<file path="src/rtl/pipe4_hazard_ctrl_pkg.sv">
// Shared encodings for the 4-stage pipeline hazard controller.
package pipe4_hazard_ctrl_pkg;

  localparam int REG_AW_DEF = 5;

  // Operand source selects driven to the datapath bypass muxes.
  localparam logic [1:0] FWD_RF = 2'b00;
  localparam logic [1:0] FWD_EX = 2'b01;
  localparam logic [1:0] FWD_WB = 2'b10;

  // RUN: pipeline flows; MULWAIT: a multiply is occupying EX.
  typedef enum logic {
    RUN     = 1'b0,
    MULWAIT = 1'b1
  } state_t;

endpackage

</file>
<file path="src/rtl/pipe4_hazard_ctrl_fwd_sel.sv">
// Per-operand bypass select: EX result beats WB result, r0 never bypasses.
module pipe4_fwd_sel
  import pipe4_hazard_ctrl_pkg::*;
#(
  parameter int REG_AW = REG_AW_DEF
) (
  input  logic [REG_AW-1:0] rs,
  input  logic              use_rs,
  input  logic              ex_valid,
  input  logic              ex_wen,
  input  logic [REG_AW-1:0] ex_rd,
  input  logic              ex_ready,
  input  logic              wb_valid,
  input  logic              wb_wen,
  input  logic [REG_AW-1:0] wb_rd,
  output logic [1:0]        fwd
);

  // A match on an unfinished EX result selects nothing; the pipe is stalled then.
  always_comb begin
    fwd = FWD_RF;
    if (use_rs && (rs != '0)) begin
      if (ex_valid && ex_wen && (ex_rd == rs)) begin
        fwd = ex_ready ? FWD_EX : FWD_RF;
      end else if (wb_valid && wb_wen && (wb_rd == rs)) begin
        fwd = FWD_WB;
      end
    end
  end

endmodule

</file>
<file path="src/rtl/pipe4_hazard_ctrl.sv">
// Hazard and sequencing control for the IF/ID/EX/WB pipeline.
// imem_ready is a plain qualifier: fetch data is used only in a cycle where it
// is 1; this block never pushes back on instruction memory.
module pipe4_hazard_ctrl
  import pipe4_hazard_ctrl_pkg::*;
#(
  parameter int REG_AW  = REG_AW_DEF,
  parameter int MUL_LAT = 4,
  parameter int CNT_W   = 16
) (
  input  logic              clk,
  input  logic              rst,
  input  logic              id_valid,
  input  logic [REG_AW-1:0] id_rs1,
  input  logic [REG_AW-1:0] id_rs2,
  input  logic              id_use_rs1,
  input  logic              id_use_rs2,
  input  logic [REG_AW-1:0] id_rd,
  input  logic              id_wen,
  input  logic              id_is_mul,
  input  logic              ex_branch_taken,
  input  logic              imem_ready,
  output logic              pc_en,
  output logic              pc_sel_branch,
  output logic              ifid_en,
  output logic              ifid_flush,
  output logic              idex_en,
  output logic              idex_flush,
  output logic [1:0]        fwd_a,
  output logic [1:0]        fwd_b,
  output logic              ex_busy,
  output logic [CNT_W-1:0]  stall_cnt,
  output logic [CNT_W-1:0]  flush_cnt,
  output state_t            dbg_state
);

  localparam int MCW = (MUL_LAT > 2) ? $clog2(MUL_LAT - 1) : 1;
  localparam logic [MCW-1:0] MCNT_INIT = MCW'((MUL_LAT > 1) ? (MUL_LAT - 2) : 0);

  state_t              state, state_nx;
  logic [MCW-1:0]      mcnt, mcnt_nx;
  logic                ex_valid, ex_wen, ex_mul;
  logic [REG_AW-1:0]   ex_rd;
  logic                wb_valid, wb_wen;
  logic [REG_AW-1:0]   wb_rd;
  logic                ex_valid_nx, ex_wen_nx, ex_mul_nx;
  logic [REG_AW-1:0]   ex_rd_nx;
  logic                wb_valid_nx, wb_wen_nx;
  logic [REG_AW-1:0]   wb_rd_nx;
  logic                branch, mulwait, issue;
  logic [1:0]          fwd_a_raw, fwd_b_raw;

  assign mulwait   = (state == MULWAIT);
  assign branch    = ex_branch_taken && ex_valid && !mulwait;
  assign issue     = id_valid && idex_en && !idex_flush;
  assign dbg_state = state;

  // Stage enables and flushes; everything is forced idle while in reset.
  always_comb begin
    pc_en         = 1'b0;
    pc_sel_branch = 1'b0;
    ifid_en       = 1'b0;
    ifid_flush    = 1'b1;
    idex_en       = 1'b0;
    idex_flush    = 1'b1;
    ex_busy       = 1'b0;
    if (rst) begin
      if (branch) begin
        pc_en         = 1'b1;
        pc_sel_branch = 1'b1;
        ifid_en       = 1'b1;
        idex_en       = 1'b1;
      end else if (mulwait) begin
        ex_busy    = 1'b1;
        ifid_flush = 1'b0;
        idex_flush = 1'b0;
      end else if (!imem_ready) begin
        ifid_en    = 1'b1;
        idex_en    = 1'b1;
        idex_flush = 1'b0;
      end else begin
        pc_en      = 1'b1;
        ifid_en    = 1'b1;
        ifid_flush = 1'b0;
        idex_en    = 1'b1;
        idex_flush = 1'b0;
      end
    end
  end

  pipe4_fwd_sel #(.REG_AW(REG_AW)) u_fwd_a (
    .rs(id_rs1), .use_rs(id_use_rs1),
    .ex_valid(ex_valid), .ex_wen(ex_wen), .ex_rd(ex_rd), .ex_ready(!mulwait),
    .wb_valid(wb_valid), .wb_wen(wb_wen), .wb_rd(wb_rd), .fwd(fwd_a_raw)
  );

  pipe4_fwd_sel #(.REG_AW(REG_AW)) u_fwd_b (
    .rs(id_rs2), .use_rs(id_use_rs2),
    .ex_valid(ex_valid), .ex_wen(ex_wen), .ex_rd(ex_rd), .ex_ready(!mulwait),
    .wb_valid(wb_valid), .wb_wen(wb_wen), .wb_rd(wb_rd), .fwd(fwd_b_raw)
  );

  assign fwd_a = rst ? fwd_a_raw : FWD_RF;
  assign fwd_b = rst ? fwd_b_raw : FWD_RF;

  // Next FSM state, multiply countdown and scoreboard slot contents.
  always_comb begin
    state_nx    = state;
    mcnt_nx     = mcnt;
    ex_valid_nx = ex_valid;
    ex_rd_nx    = ex_rd;
    ex_wen_nx   = ex_wen;
    ex_mul_nx   = ex_mul;
    wb_valid_nx = wb_valid;
    wb_rd_nx    = wb_rd;
    wb_wen_nx   = wb_wen;
    if (mulwait) begin
      wb_valid_nx = 1'b0;
      if (mcnt == '0) begin
        state_nx = RUN;
      end else begin
        mcnt_nx = mcnt - 1'b1;
      end
    end else begin
      wb_valid_nx = ex_valid;
      wb_rd_nx    = ex_rd;
      wb_wen_nx   = ex_wen;
      ex_valid_nx = issue;
      ex_rd_nx    = id_rd;
      ex_wen_nx   = issue && id_wen;
      ex_mul_nx   = issue && id_is_mul;
      if (issue && id_is_mul && (MUL_LAT > 1)) begin
        state_nx = MULWAIT;
        mcnt_nx  = MCNT_INIT;
      end
    end
  end

  // State register and scoreboard slots.
  always_ff @(posedge clk or negedge rst) begin
    if (!rst) begin
      state    <= RUN;
      mcnt     <= '0;
      ex_valid <= 1'b0;
      ex_rd    <= '0;
      ex_wen   <= 1'b0;
      ex_mul   <= 1'b0;
      wb_valid <= 1'b0;
      wb_rd    <= '0;
      wb_wen   <= 1'b0;
    end else begin
      state    <= state_nx;
      mcnt     <= mcnt_nx;
      ex_valid <= ex_valid_nx;
      ex_rd    <= ex_rd_nx;
      ex_wen   <= ex_wen_nx;
      ex_mul   <= ex_mul_nx;
      wb_valid <= wb_valid_nx;
      wb_rd    <= wb_rd_nx;
      wb_wen   <= wb_wen_nx;
    end
  end

  // Saturating stall and branch-flush counters.
  always_ff @(posedge clk or negedge rst) begin
    if (!rst) begin
      stall_cnt <= '0;
      flush_cnt <= '0;
    end else begin
      if (!ifid_en && !ifid_flush && (stall_cnt != '1)) stall_cnt <= stall_cnt + 1'b1;
      if (branch && (flush_cnt != '1)) flush_cnt <= flush_cnt + 1'b1;
    end
  end

endmodule

</file>
<file path="config.mk">
export PLATFORM = ihp-sg13g2
export DESIGN_NAME = pipe4_hazard_ctrl
export DESIGN_NICKNAME = d
export VERILOG_FILES = /design/src/rtl/pipe4_hazard_ctrl_pkg.sv /design/src/rtl/pipe4_hazard_ctrl_fwd_sel.sv /design/src/rtl/pipe4_hazard_ctrl.sv
export SDC_FILE = /design/constraint.sdc
export NUM_CORES = 1
export LEC_CHECK = 0
export BUFFER_PORTS_ARGS = -buffer_cell sg13g2_buf_2
export CORE_MARGIN = 20
export CORE_UTILIZATION = 54
export CTS_CLUSTER_SIZE = 4
export DETAILED_ROUTE_END_ITERATION = 12
export HOLD_SLACK_MARGIN = 0.03
export PLACE_DENSITY = 0.79
export SLEW_MARGIN = 30
export SYNTH_ARGS = -nofsm -noshare
export SYNTH_HDL_FRONTEND = slang
export SYNTH_HIERARCHICAL = 1
export SYNTH_SLANG_ARGS = --single-unit
</file>
<file path="constraint.sdc">
create_clock -name clk -period 1.56 [get_ports clk]
set_input_delay 0.078 -clock clk [delete_from_list [all_inputs] [get_ports clk]]
set_output_delay 0.078 -clock clk [all_outputs]
set_load 0.05 [all_outputs]
</file>
# Word-level counts from Yosys, hierarchy flattened
# Index checks and enable logic that the tools add are counted.
# totals
elab_cells	79
input_bits	24
out_inout_bits	44
regBits	49
# op_classes
eq_ne	7
n_mux	33
reduce_logical	26
n_addsub	3
# op_table
op	count
16-bit by 1-bit adder with 16-bit output, second input constant	2
16-bit inequality test, second input constant	2
1-bit two-way mux	22
2-bit two-way mux	11
5-bit equality test	4
1-bit logical AND	17
5-bit nonzero test	2
1-bit zero test	4
2-bit zero test	1
2-bit inequality test, second input constant	1
2-bit AND reduction	1
2-bit nonzero test	1
2-bit by 1-bit subtractor with 2-bit output, second input constant	1

# Depth between registers and ports, before layout
# Gate-level depths: netlist (run 1).
# depth
word_depth	9
mapped_depth	5
mapped_depth_nobuf	5

# Modules after synthesis
# The synthesis (run 1) kept the hierarchy.
# modules_own_cells
module	cells_per_inst	instances	seq_area_each_um2	area_per_inst_um2
pipe4_hazard_ctrl	216	1	2400.5	4135.0
pipe4_fwd_sel	20	2	0.0	255.8

# Least setup slack after synthesis (run 1)
# Ideal clock, no wire load.
# synth_path
path_type	reg2reg
start	reg flush_cnt[0]
end	reg flush_cnt[12]
setup_time_ns	0.130
required_time_ns	1.430
path_slack_ns	0.253
arrival_time_ns	1.177
path_stages_with_launch	5
path_buffers	0
synth_period_minus_slack_ns	1.307
path_cell_list	dfrbpq_1 -> nand4_1 -> nor4_2 -> and4_1 -> xor2_1
# synth_between
elab_chain_len	2
elab_cells_between_ends	3
cone_classes	add/sub: 1; eq/ne: 1; reduce/logical: 1
# synth_lines
element	line	text
start: declaration	pipe4_hazard_ctrl.sv:33	output logic [CNT_W-1:0] flush_cnt,
start signal: assignment	pipe4_hazard_ctrl.sv:171	if (branch && (flush_cnt != '1)) flush_cnt <= flush_cnt + 1'b1;
branches (longest 2 deep; another with 16-bit by 1-bit adder with 16-bit output)	-	
# Several ways; the timed one is not identified.
# A chain may end at the register's enable or synchronous reset.

# Final worst setup path (run 1)
# layout_path
start	reg ex_rd[2]
end	out fwd_a[0]
# layout_between
elab_chain_len	5
# layout_lines
element	line	text
start: declaration	pipe4_hazard_ctrl.sv:43	logic [REG_AW-1:0] ex_rd;
start signal: assignment	pipe4_hazard_ctrl.sv:155	ex_rd <= ex_rd_nx;
5-bit equality test	pipe4_hazard_ctrl_fwd_sel.sv:23	if (ex_valid && ex_wen && (ex_rd == rs)) begin
1-bit logical AND	pipe4_hazard_ctrl_fwd_sel.sv:23	
2-bit two-way mux	pipe4_hazard_ctrl_fwd_sel.sv:23	
2-bit two-way mux	pipe4_hazard_ctrl_fwd_sel.sv:22	if (use_rs && (rs != '0)) begin
via fwd_a_raw[0]	pipe4_hazard_ctrl.sv:51	logic [1:0] fwd_a_raw, fwd_b_raw;
2-bit two-way mux	pipe4_hazard_ctrl.sv:103	assign fwd_a = rst ? fwd_a_raw : FWD_RF;
end: declaration	pipe4_hazard_ctrl.sv:29	output logic [1:0] fwd_a,
# The timed path passes the listed nets, and every way through them passes these cells.

==> results of run 1 <==
## kinds of logic (layout without fill, tap and decap cells)
family                    count (synthesis)  after routing  share of synthesized area (%)
and+or+nand+nor                         110            110                           23.5
DFF                                      49             49                           51.7
buffers and inverters                    20            122                           2.54
muxes                                    21             21                           8.20
xor gates and xnor gates                 26             26                           8.12
AOI/OAI and AO/OA                        30             30                           5.97
## worst max-delay path, stage by stage, from the launching register on
cell      delay [ns]
dfrbpq_1        0.23
xor2_1          0.13
nor4_2          0.19
nand4_1         0.17
nor3_1          0.14
and2_1          0.11
buf_2           0.14
## metal layers
metal	global-route usage (%)	up-vias	wire [um]
Metal1	-	1138	-
Metal2	19.2	924	5200
Metal3	10.3	35	3700
Metal4	0	0	154
Metal5	0	-	0
## repair_timing
| item | CTS | global route |
|---|---|---|
| setup buffers | 0 | 1 |
| endpoints found under the hold margin | 5 | 2 |
| gates resized for setup | 0 | 0 |
| hold buffers | 6 | 2 |
| setup endpoints to repair | 0 | 1 |
## worst paths after layout
check,startpoint,to,slack (ns),cells after the start
worst max-delay path,ex_rd[2],fwd_a[0],0.13,6
worst min-delay path,rst,stall_cnt[15],0.06,1
worst max register to register,dbg_state,ex_wen,0.15,7
worst min register to register,flush_cnt[7],flush_cnt[7],0.31,1
max in group asynchronous,rst,dbg_state,0.84,4
min in group clk,id_is_mul,mcnt[1],0.06,3
## state kept, by name (all words and copies together) (netlist names)
| name | flops |
|---|---|
| wb_wen | 1 |
| flush_cnt | 16 |
| dbg_state | 1 |
| ex_wen | 1 |
| ex_rd | 5 |
| wb_valid | 1 |
| stall_cnt | 16 |
| mcnt | 2 |
| wb_rd | 5 |
| ex_valid | 1 |
## cell type report
| cell class | count | area [sq um] |
|---|---|---|
| flip-flops and latches | 49 | 2400 |
| clock buffers | 9 | 131 |
| inverters | 15 | 81.6 |
| repair buffers | 91 | 855 |
| fillers | 374 | 2380 |
| multi-input cells | 187 | 2130 |
| clock inverters | 7 | 38.1 |
## cell usage in the layout (no fill, tap or decap), drive strengths merged, types with 2 or more instances in the layout
cell type | netlist | routed
or2 | 2 | 2
nor3 | 6 | 6
nand3 | 12 | 12
mux2 | 21 | 21
inv | 15 | 22
and3 | 3 | 3
o21ai | 13 | 13
nand3b | 3 | 3
nand2b | 2 | 2
nor2 | 16 | 16
xnor2 | 13 | 13
buf | 5 | 92
nand4 | 13 | 13
and4 | 3 | 3
a21oi | 15 | 15
nor2b | 6 | 6
nor4 | 9 | 9
xor2 | 13 | 13
dlygate4sd3 | 0 | 8
nand2 | 19 | 19
or4 | 2 | 2
dfrbpq | 49 | 49
and2 | 14 | 14
## cells in the mapped netlist, types with 4 or more instances
master / number
dfrbpq_1: 49
mux2_1: 21
nand2_1: 19
a21oi_1: 15
inv_1: 15
nor2_1: 15
and2_1: 14
nand4_1: 13
o21ai_1: 13
xnor2_1: 13
xor2_1: 13
nand3_1: 12
nor2b_1: 6
buf_1: 5
nor3_1: 5
nor4_2: 5
nor4_1: 4
## per-stage QoR
| step | instance area, sq um | power (uW) |
|---|---|---|
| after floorplan | 4650 | 2820 |
| after global placement | 5330 | 3090 |
| after detailed placement | 5330 | 3110 |
| after CTS | 5590 | 3630 |
| after global routing | 5630 | 3770 |
| final | 5630 | 3610 |
## power breakdown
| part | total [uW] | switching (uW) | internal, uW |
|---|---|---|---|
| clock | 514 | 287 | 226 |
| sequential | 2230 | 191 | 2040 |
| combinational | 874 | 532 | 341 |
| total | 3610 | 1010 | 2600 |
==> run metrics, run 1 <==
run status complete, no violations; drt wl/cell 25.3 um; Netlist Area Pre-Place around 0.0046 sq mm; syn nets between 200 and 300; critical path class reg2out; final net count about 380; clk_skew approximately 0.0057 ns; Synthesis Warnings 5; first-pass GRT wire length between 10 and 15 mm; Synth Flop Type dfrbpq_1; DRT iter0 DRCs 111; final setup violation count 0; share of post-route cells with drive strength above 1 a little under a quarter; IO buf count 67; post-synthesis cell count approximately 260; worst-path fanout max 4; Worst-path clk slew roughly 0.05 ns; Syn Area/Cell around 18 sq um; antenna viol nets, final 0; fin crit period ~1.4 ns; max-fanout violation count 0; Max-Cap Viols 0; largest net degree at the start of global routing 9; RD Place Congestion ~0.53; Num CTS Buffers 9; CTS tree built; clock root cell buf_4; CTS HTree Levels 3; number of clock sinks between 40 and 50; CTS Buffer Depth 2; Clock Latency Late Sink 0.23 ns; Slew @ Worst Pin roughly 0.29 ns; Fin. Hold Viols 0; critical path endpoint category output port; num ports 68; fmax 701 MHz; final worst-path cycle share about nine tenths; register area share after synthesis ~52%; Synth top area share slightly above 50%; Yosys top cell by area dfrbpq_1; die extent in x approximately 130 um; Worst VDD drop 5.89 mV; Final Max Tran Viols 0; initial antenna violation count 0; Rows 23; top post-synthesis cells by area dfrbpq_1 52%, mux2_1 8.2%, xnor2_1 4.1%, xor2_1 4.1%, nand4_1 3.0%; # Taps 0; Critical Path AT ~1.4 ns; post-DP HPWL 7.24 mm; Worst setup SP type register; final cell count without fillers between 300 and 400; Initial Util about 58%; total global-route track usage under 10%; Yosys cell types 27; area of the core 0.00801 sq mm; via count ~2,100; die extent in y around 130 um; vias in the first global route ~2,200; total iterations of the first detailed-routing run 4; fin worst setup slack 0.133 ns; Power Density ~640 mW/mm^2; Data required, critical path about 1.5 ns; normalized max-slew margin about nine tenths; Hold Path Class in2async; unrepaired setup endpoints after global routing false; fin util a little over two thirds; placed cells approximately 330; Syn-to-layout area delta 21.2%; pre-CTS setup slack 0.311 ns; WL final between 9 and 10 mm; Leak Pwr 0.182 uW; gr ovfl total 0; diode count 0; drt via density slightly below 6; # DRC 0; synthesized flop and latch total just under 50; tightest hold margin 0.0562 ns; DIE AREA 0.0176 sq mm; total negative slack 0 ns
Power figures use the tool's default switching activity.
==> run 2: changes to the inputs <==
ABC_AREA = 1   (was not set)
BUFFER_PORTS_ARGS = not set   (was -buffer_cell sg13g2_buf_2)
CORE_UTILIZATION = 60   (was 54)
DONT_BUFFER_PORTS = 1   (was not set)
PLACE_DENSITY = 0.76   (was 0.79)
==> run 2 against run 1 <==
- the flow now finishes with violations (fanout limit, setup timing)
- synthesized cell count increased by 47%
- via count increased by 24%
- cell count increased by 31%
- area after synthesis increased by 13%
- sequential power about the same
- clock power fell by 0.8%
- sequential share of layout area shrank 4.3 points
- non-clock buffer count decreased by 2
- worst setup slack lost 0.15 ns
- wire length is 16% higher
- utilization grew 4.3 points
- maximum frequency is 9.5% lower
- largest power group unchanged
==> run metrics, run 2 <==
run status complete, but fails checks; violated checks fanout limit, setup timing; via count 2,600 (+24%); largest net degree at the start of global routing 56 (+47); area occupied by multi-input gates 0.00258 sq mm (+21%); Sequential Area 0.00241 sq mm (+0.60%); drt via density 5.53 (-5.6%); RD Place Congestion 0.536 (+1.7%); Final Max Tran Viols 0 (unchanged); clock root cell buf_4; initial antenna violation count 0 (unchanged); top post-synthesis cells by area dfrbpq_1 46%, nand2_1 11%, nand3_1 7.2%, inv_1 4.8%, nand2_2 4.8%; Rows 24 (+4.3%); pre-CTS setup slack -0.0105 ns (-0.321 ns); CTS tree built; total iterations of the first detailed-routing run 4 (unchanged); register area share after synthesis 45.6% (-6.0 points); IO buf count 0 (-100%); Yosys top cell by area dfrbpq_1; Yosys cell types 22 (-19%); die extent in y 134 um (+0.67%); placed cells 426 (+28%); area of the core 0.00845 sq mm (+5.4%); final net count 489 (+30%); most frequent cells in the layout 65 x buf_1, 59 x nand2_1, 52 x inv_1; critical path class reg2reg; gr ovfl total 0 (unchanged); Power Density 607 mW/mm^2 (-5.3%); num ports 68 (unchanged); WL final 10.5 mm (+16%); Post-synth top cells 78 x nand2_1, 49 x dfrbpq_1, 46 x inv_1; Clock Latency Late Sink 0.23 ns (about the same); post-synthesis cell count 376 (+47%); Synth Flop Type dfrbpq_1; Critical Path AT 1.69 ns (+0.34 ns); Syn-to-layout area delta 19.7%; CTS HTree Levels 3 (unchanged); fin worst setup slack -0.0163 ns (-0.149 ns); critical path endpoint category register; commonest non-fill, non-tap cell in the layout buf_1; total global-route track usage 7.60% (+0.51 points); diode count 0 (unchanged); DRT iter0 DRCs 164 (+48%); Synth top area share 45.6% (-6.0 points); normalized max-slew margin 83.3% (-5.1 points); final worst-path cycle share 101% (+9.6 points); final cell count without fillers 470 (+31%); fin crit period 1.58 ns (+0.149 ns); max-fanout violation count 1 (+1); unrepaired setup endpoints after global routing true; synthesized flop and latch total 49 (unchanged); Initial Util 62.3% (+4.3 points); Fin. Hold Viols 0 (unchanged); DIE AREA 0.0179 sq mm (+1.3%); Hold Path Class in2reg; Max-Cap Viols 0 (unchanged); CTS Buffer Depth 2 (unchanged); antenna viol nets, final 0 (unchanged); Netlist Area Pre-Place 0.00526 sq mm (+13%); Synthesis Warnings 5 (unchanged); Num CTS Buffers 9 (unchanged); final setup violation count 1 (+1); Worst VDD drop 10.0 mV (+70%); cell with the most instances after synthesis nand2_1; first-pass GRT wire length 15.3 mm (+12%); Slew @ Worst Pin 0.419 ns (+0.128 ns); # DRC 0 (unchanged); Worst setup SP type register; fill count 399 (+6.7%); clk_skew 0.00619 ns (+0.000443 ns); drt wl/cell 22.4 um (-11%); vias in the first global route 2,491 (+16%); post-DP HPWL 7.70 mm (+6.4%); number of clock sinks 49 (unchanged); top flop regs flush_cnt (16), stall_cnt (16); # Taps 0 (unchanged); syn nets 400 (+43%); worst-path fanout max 5 (+1); Leak Pwr 0.170 uW (-6.4%); Syn Area/Cell 14.0 sq um (-23%); fmax 634 MHz (-9.5%); Worst-path clk slew 0.05 ns (about the same); Data required, critical path 1.67 ns (+0.19 ns); die extent in x 134 um (+0.67%); share of post-route cells with drive strength above 1 17.7% (-6.1 points)
==> run 2: logic make-up after synthesis <==
family | Yosys count | synth area share [%]
AO/OA/AOI/OAI | 31 | 5.62
AND/OR/NAND/NOR | 214 | 35.0
buffers and inverters | 57 | 6.83
XOR/XNOR | 25 | 6.90
flip-flops | 49 | 45.6
==> run 2: worst max-delay path, cell delays in order (launching register included) <==
cell	delay (ns)
dfrbpq_2	0.21
nand2_2	0.07
nor3_2	0.09
nand4_1	0.15
nor3_2	0.11
nand3_1	0.14
nor3_2	0.14
nand3_1	0.17
buf_2	0.16
buf_8	0.09
nand2_2	0.03
nand2_2	0.05
nand2_1	0.05
==> run 2: timing repair <==
| item | in CTS | in global routing |
|---|---|---|
| setup endpoints to repair | 9 | 27 |
| gates resized for setup | 1 | 23 |
| setup buffers | 3 | 14 |
| endpoints found under the hold margin | 59 | 49 |
| pin swaps | 2 | 18 |
| hold buffers | 9 | 2 |
==> run 2: path summary, 6_finish.rpt <==
| check | startpoint | endpoint | slack, ns | cells after the start |
|---|---|---|---|---|
| setup / recovery | stall_cnt[0] | stall_cnt[13] | -0.02 | 12 |
| hold / removal | rst | stall_cnt[15] | 0.05 | 2 |
| setup reg to reg | stall_cnt[0] | stall_cnt[13] | -0.02 | 12 |
| hold reg to reg | mcnt[1] | mcnt[1] | 0.31 | 2 |
| max in group asynchronous | rst | ex_valid | 1.00 | 2 |
| min in group asynchronous | rst | stall_cnt[3] | 0.52 | 2 |
==> run 2: metal layers <==
metal	global-route usage [%]	wire length, um	vias up
Metal1	-	-	1407
Metal5	0	0	-
Metal2	21.0	6200	1161
Metal4	0	145	0
Metal3	10.8	4190	32
==> run 2: cell type report <==
cell class	instances	share of cell area [%]
clock buffer	9	2.07
clock inverter	7	0.605
inverter	46	4.00
multi-input combinational	270	40.9
sequential	49	38.3
timing repair buffer	89	14.1
==> run 2: metrics by stage <==
stage | power, uW | hold slack [ns] | util [%] | setup TNS [ns] | cell area [sq um]
5_1_grt | 4000 | 0.0534 | 74.6 | -2.44 | 6300
3_5_place_dp | 3240 | 0.196 | 67.4 | -0.0105 | 5700
2_1_floorplan | 3000 | 0.175 | - | -5.08 | 5330
4_1_cts | 3760 | -0.0465 | 71.5 | 0 | 6040
6_report | 3830 | 0.0493 | 74.6 | -0.0163 | 6300
3_3_place_gp | 3200 | 0.186 | 67.4 | 0 | 5700
==> run 2: power by group <==
part / switching (uW) / total, uW / internal [uW]
clock network: 283 / 510 / 226
registers: 140 / 2210 / 2070
logic: 716 / 1100 / 387
==> run 3: changes to the inputs <==
ABC_AREA = not set   (was 1)
CORE_UTILIZATION = 56   (was 60)
PLACE_DENSITY = 0.75   (was 0.76)
clock period = 1.4 ns   (was 1.56 ns; I/O delays follow)
==> run 3 against run 2 <==
- the flow finishes with violations (fanout limit)
- via count fell by 21%
- non-clock buffer count fell by 30
- register-to-register slack improved by 0.17 ns
- worst setup slack improved by 0.065 ns
- sequential power rose by 10%
- cell count fell by 31%
- clock skew fell by 0.0029 ns
- highest routed layer unchanged
==> run metrics, run 3 (synthesis results as in run 1) <==
most frequent cells in the layout 45 x dfrbpq_1, 43 x buf_1, 22 x inv_1; post-DP HPWL 6.83 mm (-11%); violated checks fanout limit; Power Density 734 mW/mm^2 (+21%); vias in the first global route 2,069 (-17%); Syn-to-layout area delta 16.9%; GRT Max-Usage Layer Metal2; die extent in x 131 um (-1.9%); Metal4 GRT Util 0% (unchanged); Hold Path Class in2async; Worst-path clk slew 0.05 ns (about the same); Fin. Hold Viols 0 (unchanged); R2R depth 4 (-8); Rows 23 (-4.2%); worst-path fanout max 4 (-1); commonest non-fill, non-tap cell in the layout dfrbpq_1; CTS tree built; IO buf count 0 (unchanged); Num CTS Buffers 9 (unchanged); Metal3 WL 3.94 mm (-5.9%); fmax about 740 MHz; share of post-route cells with drive strength above 1 9.20% (-8.5 points); DRT iter0 DRCs 157 (-4.3%); final total power 3990 uW (+4.2%); top flop regs flush_cnt (16), stall_cnt (16); run status complete, but fails checks; via count 2,046 (-21%); area occupied by multi-input gates 0.00214 sq mm (-17%); antenna viol nets, final 0 (unchanged); CTS Buffer Depth 2 (unchanged); Metal4 routed WL 146 um (+0.69%); Leak Pwr 0.184 uW (+8.5%); critical path endpoint category output port; fill count 371 (-7.0%); RD Place Congestion 0.526 (-1.8%); Data required, critical path 1.33 ns (-0.34 ns); Worst setup SP type register; first-pass GRT wire length 13.7 mm (-11%); tightest hold margin 0.0682 ns (+0.0189 ns); CTS HTree Levels 3 (unchanged); Metal3 Use GR 11.0% (+0.20 points); total iterations of the first detailed-routing run 4 (unchanged); final worst-path cycle share between 90% and 100%; num ports 68 (unchanged); normalized max-slew margin 87.1% (+3.8 points); drt via density 6.28 (+13%); grt Metal2 use 18.1% (-2.9 points); Max-Cap Viols 0 (unchanged); Clock Latency Late Sink 0.23 ns (about the same); WL final 9.10 mm (-14%); Slew @ Worst Pin 0.324 ns (-0.0955 ns); clk_skew 0.00326 ns (-0.00293 ns); Worst VDD drop 5.32 mV (-47%); final net count 345 (-29%); gr ovfl total 0 (unchanged); clock root cell buf_4; Sequential Area 0.00241 sq mm (-0.30%); fin util 68.9% (-5.7 points); Routed Metal2 length 5.01 mm (-19%); Initial Util 58.9% (-3.4 points); largest net degree at the start of global routing 61 (+8.9%); # DRC 0 (unchanged); Final Max Tran Viols 0 (unchanged); total global-route track usage 7.04% (-0.57 points); # Taps 0 (unchanged); drt wl/cell 27.9 um (+25%); die extent in y 131 um (-1.9%); number of clock sinks 49 (unchanged); area of the core 0.00789 sq mm (-6.6%); final setup violation count 0 (-1); diode count 0 (unchanged); max-fanout violation count 1 (unchanged); critical path class reg2out; DIE AREA 0.0172 sq mm (-3.8%); Critical Path AT 1.28 ns (-0.41 ns); initial antenna violation count 0 (unchanged); fin crit period ~1.4 ns
-- run 3: cell count changes in the layout (fill, tap and decap cells not counted), sizes merged, moves of 8 or more --
cell	change
inv	-31
nand2	-82
nor2b	-10
nor2	-12
buf	-29
nand3	-30
and2	+14
nand4	+10
nor4	+9
nand2b	-8
mux2	+21
-- run 3: where the power goes --
part | total, uW | internal, uW | switching, uW
registers | 2430 | 2270 | 158
clock network | 571 | 252 | 319
logic | 985 | 353 | 632
-- run 3: path summary, 6_finish.rpt --
kind | start | end | slack, ns
max | ex_rd[4] | fwd_a[0] | 0.05
min | rst | flush_cnt[4] | 0.07
max reg2reg | flush_cnt[7] | flush_cnt[1] | 0.15
min reg2reg | mcnt[1] | mcnt[0] | 0.32
max in group asynchronous | rst | ex_rd[0] | 1.30
min in group clk | rst | stall_cnt[0] | 0.07
-- run 3: layer usage --
metal	share of wire, %	vias to the layer above
Metal4	1.6	0
Metal2	55	937
Metal5	0	-
Metal3	43	37
Metal1	-	1072
-- run 3: critical path, cell delays in order (launching register included) --
cell	delay, ns
dfrbpq_2	0.22
xor2_1	0.13
nor4_2	0.15
nand4_1	0.20
nor3_2	0.14
and2_1	0.13
buf_8	0.09
-- run 3: timing repair --
item                                    4_1_cts  5_1_grt
setup buffers                                 0        1
resized for setup                             0        5
hold endpoints to repair                     58       49
hold buffers                                  9        1
endpoints found under the setup margin        0        3
-- run 3: cell type report --
cell class | count | area share [%]
Sequential cell | 49 | 44.3
Multi-Input combinational cell | 187 | 39.3
Timing Repair Buffer | 59 | 11.7
Clock buffer | 9 | 2.41
Inverter | 15 | 1.50
Clock inverter | 7 | 0.702
-- run 3: per-stage QoR --
stage                     setup TNS (ns)  instances  area, sq um  setup slack (ns)
final                                  0        326         5430            0.0482
after detailed placement               0        299         5040             0.173
after global placement                 0        299         5040             0.238
after CTS                              0        324         5360            0.0551
after global routing             -0.0404        326         5430           -0.0404
after floorplan                        0        256         4650            0.0926
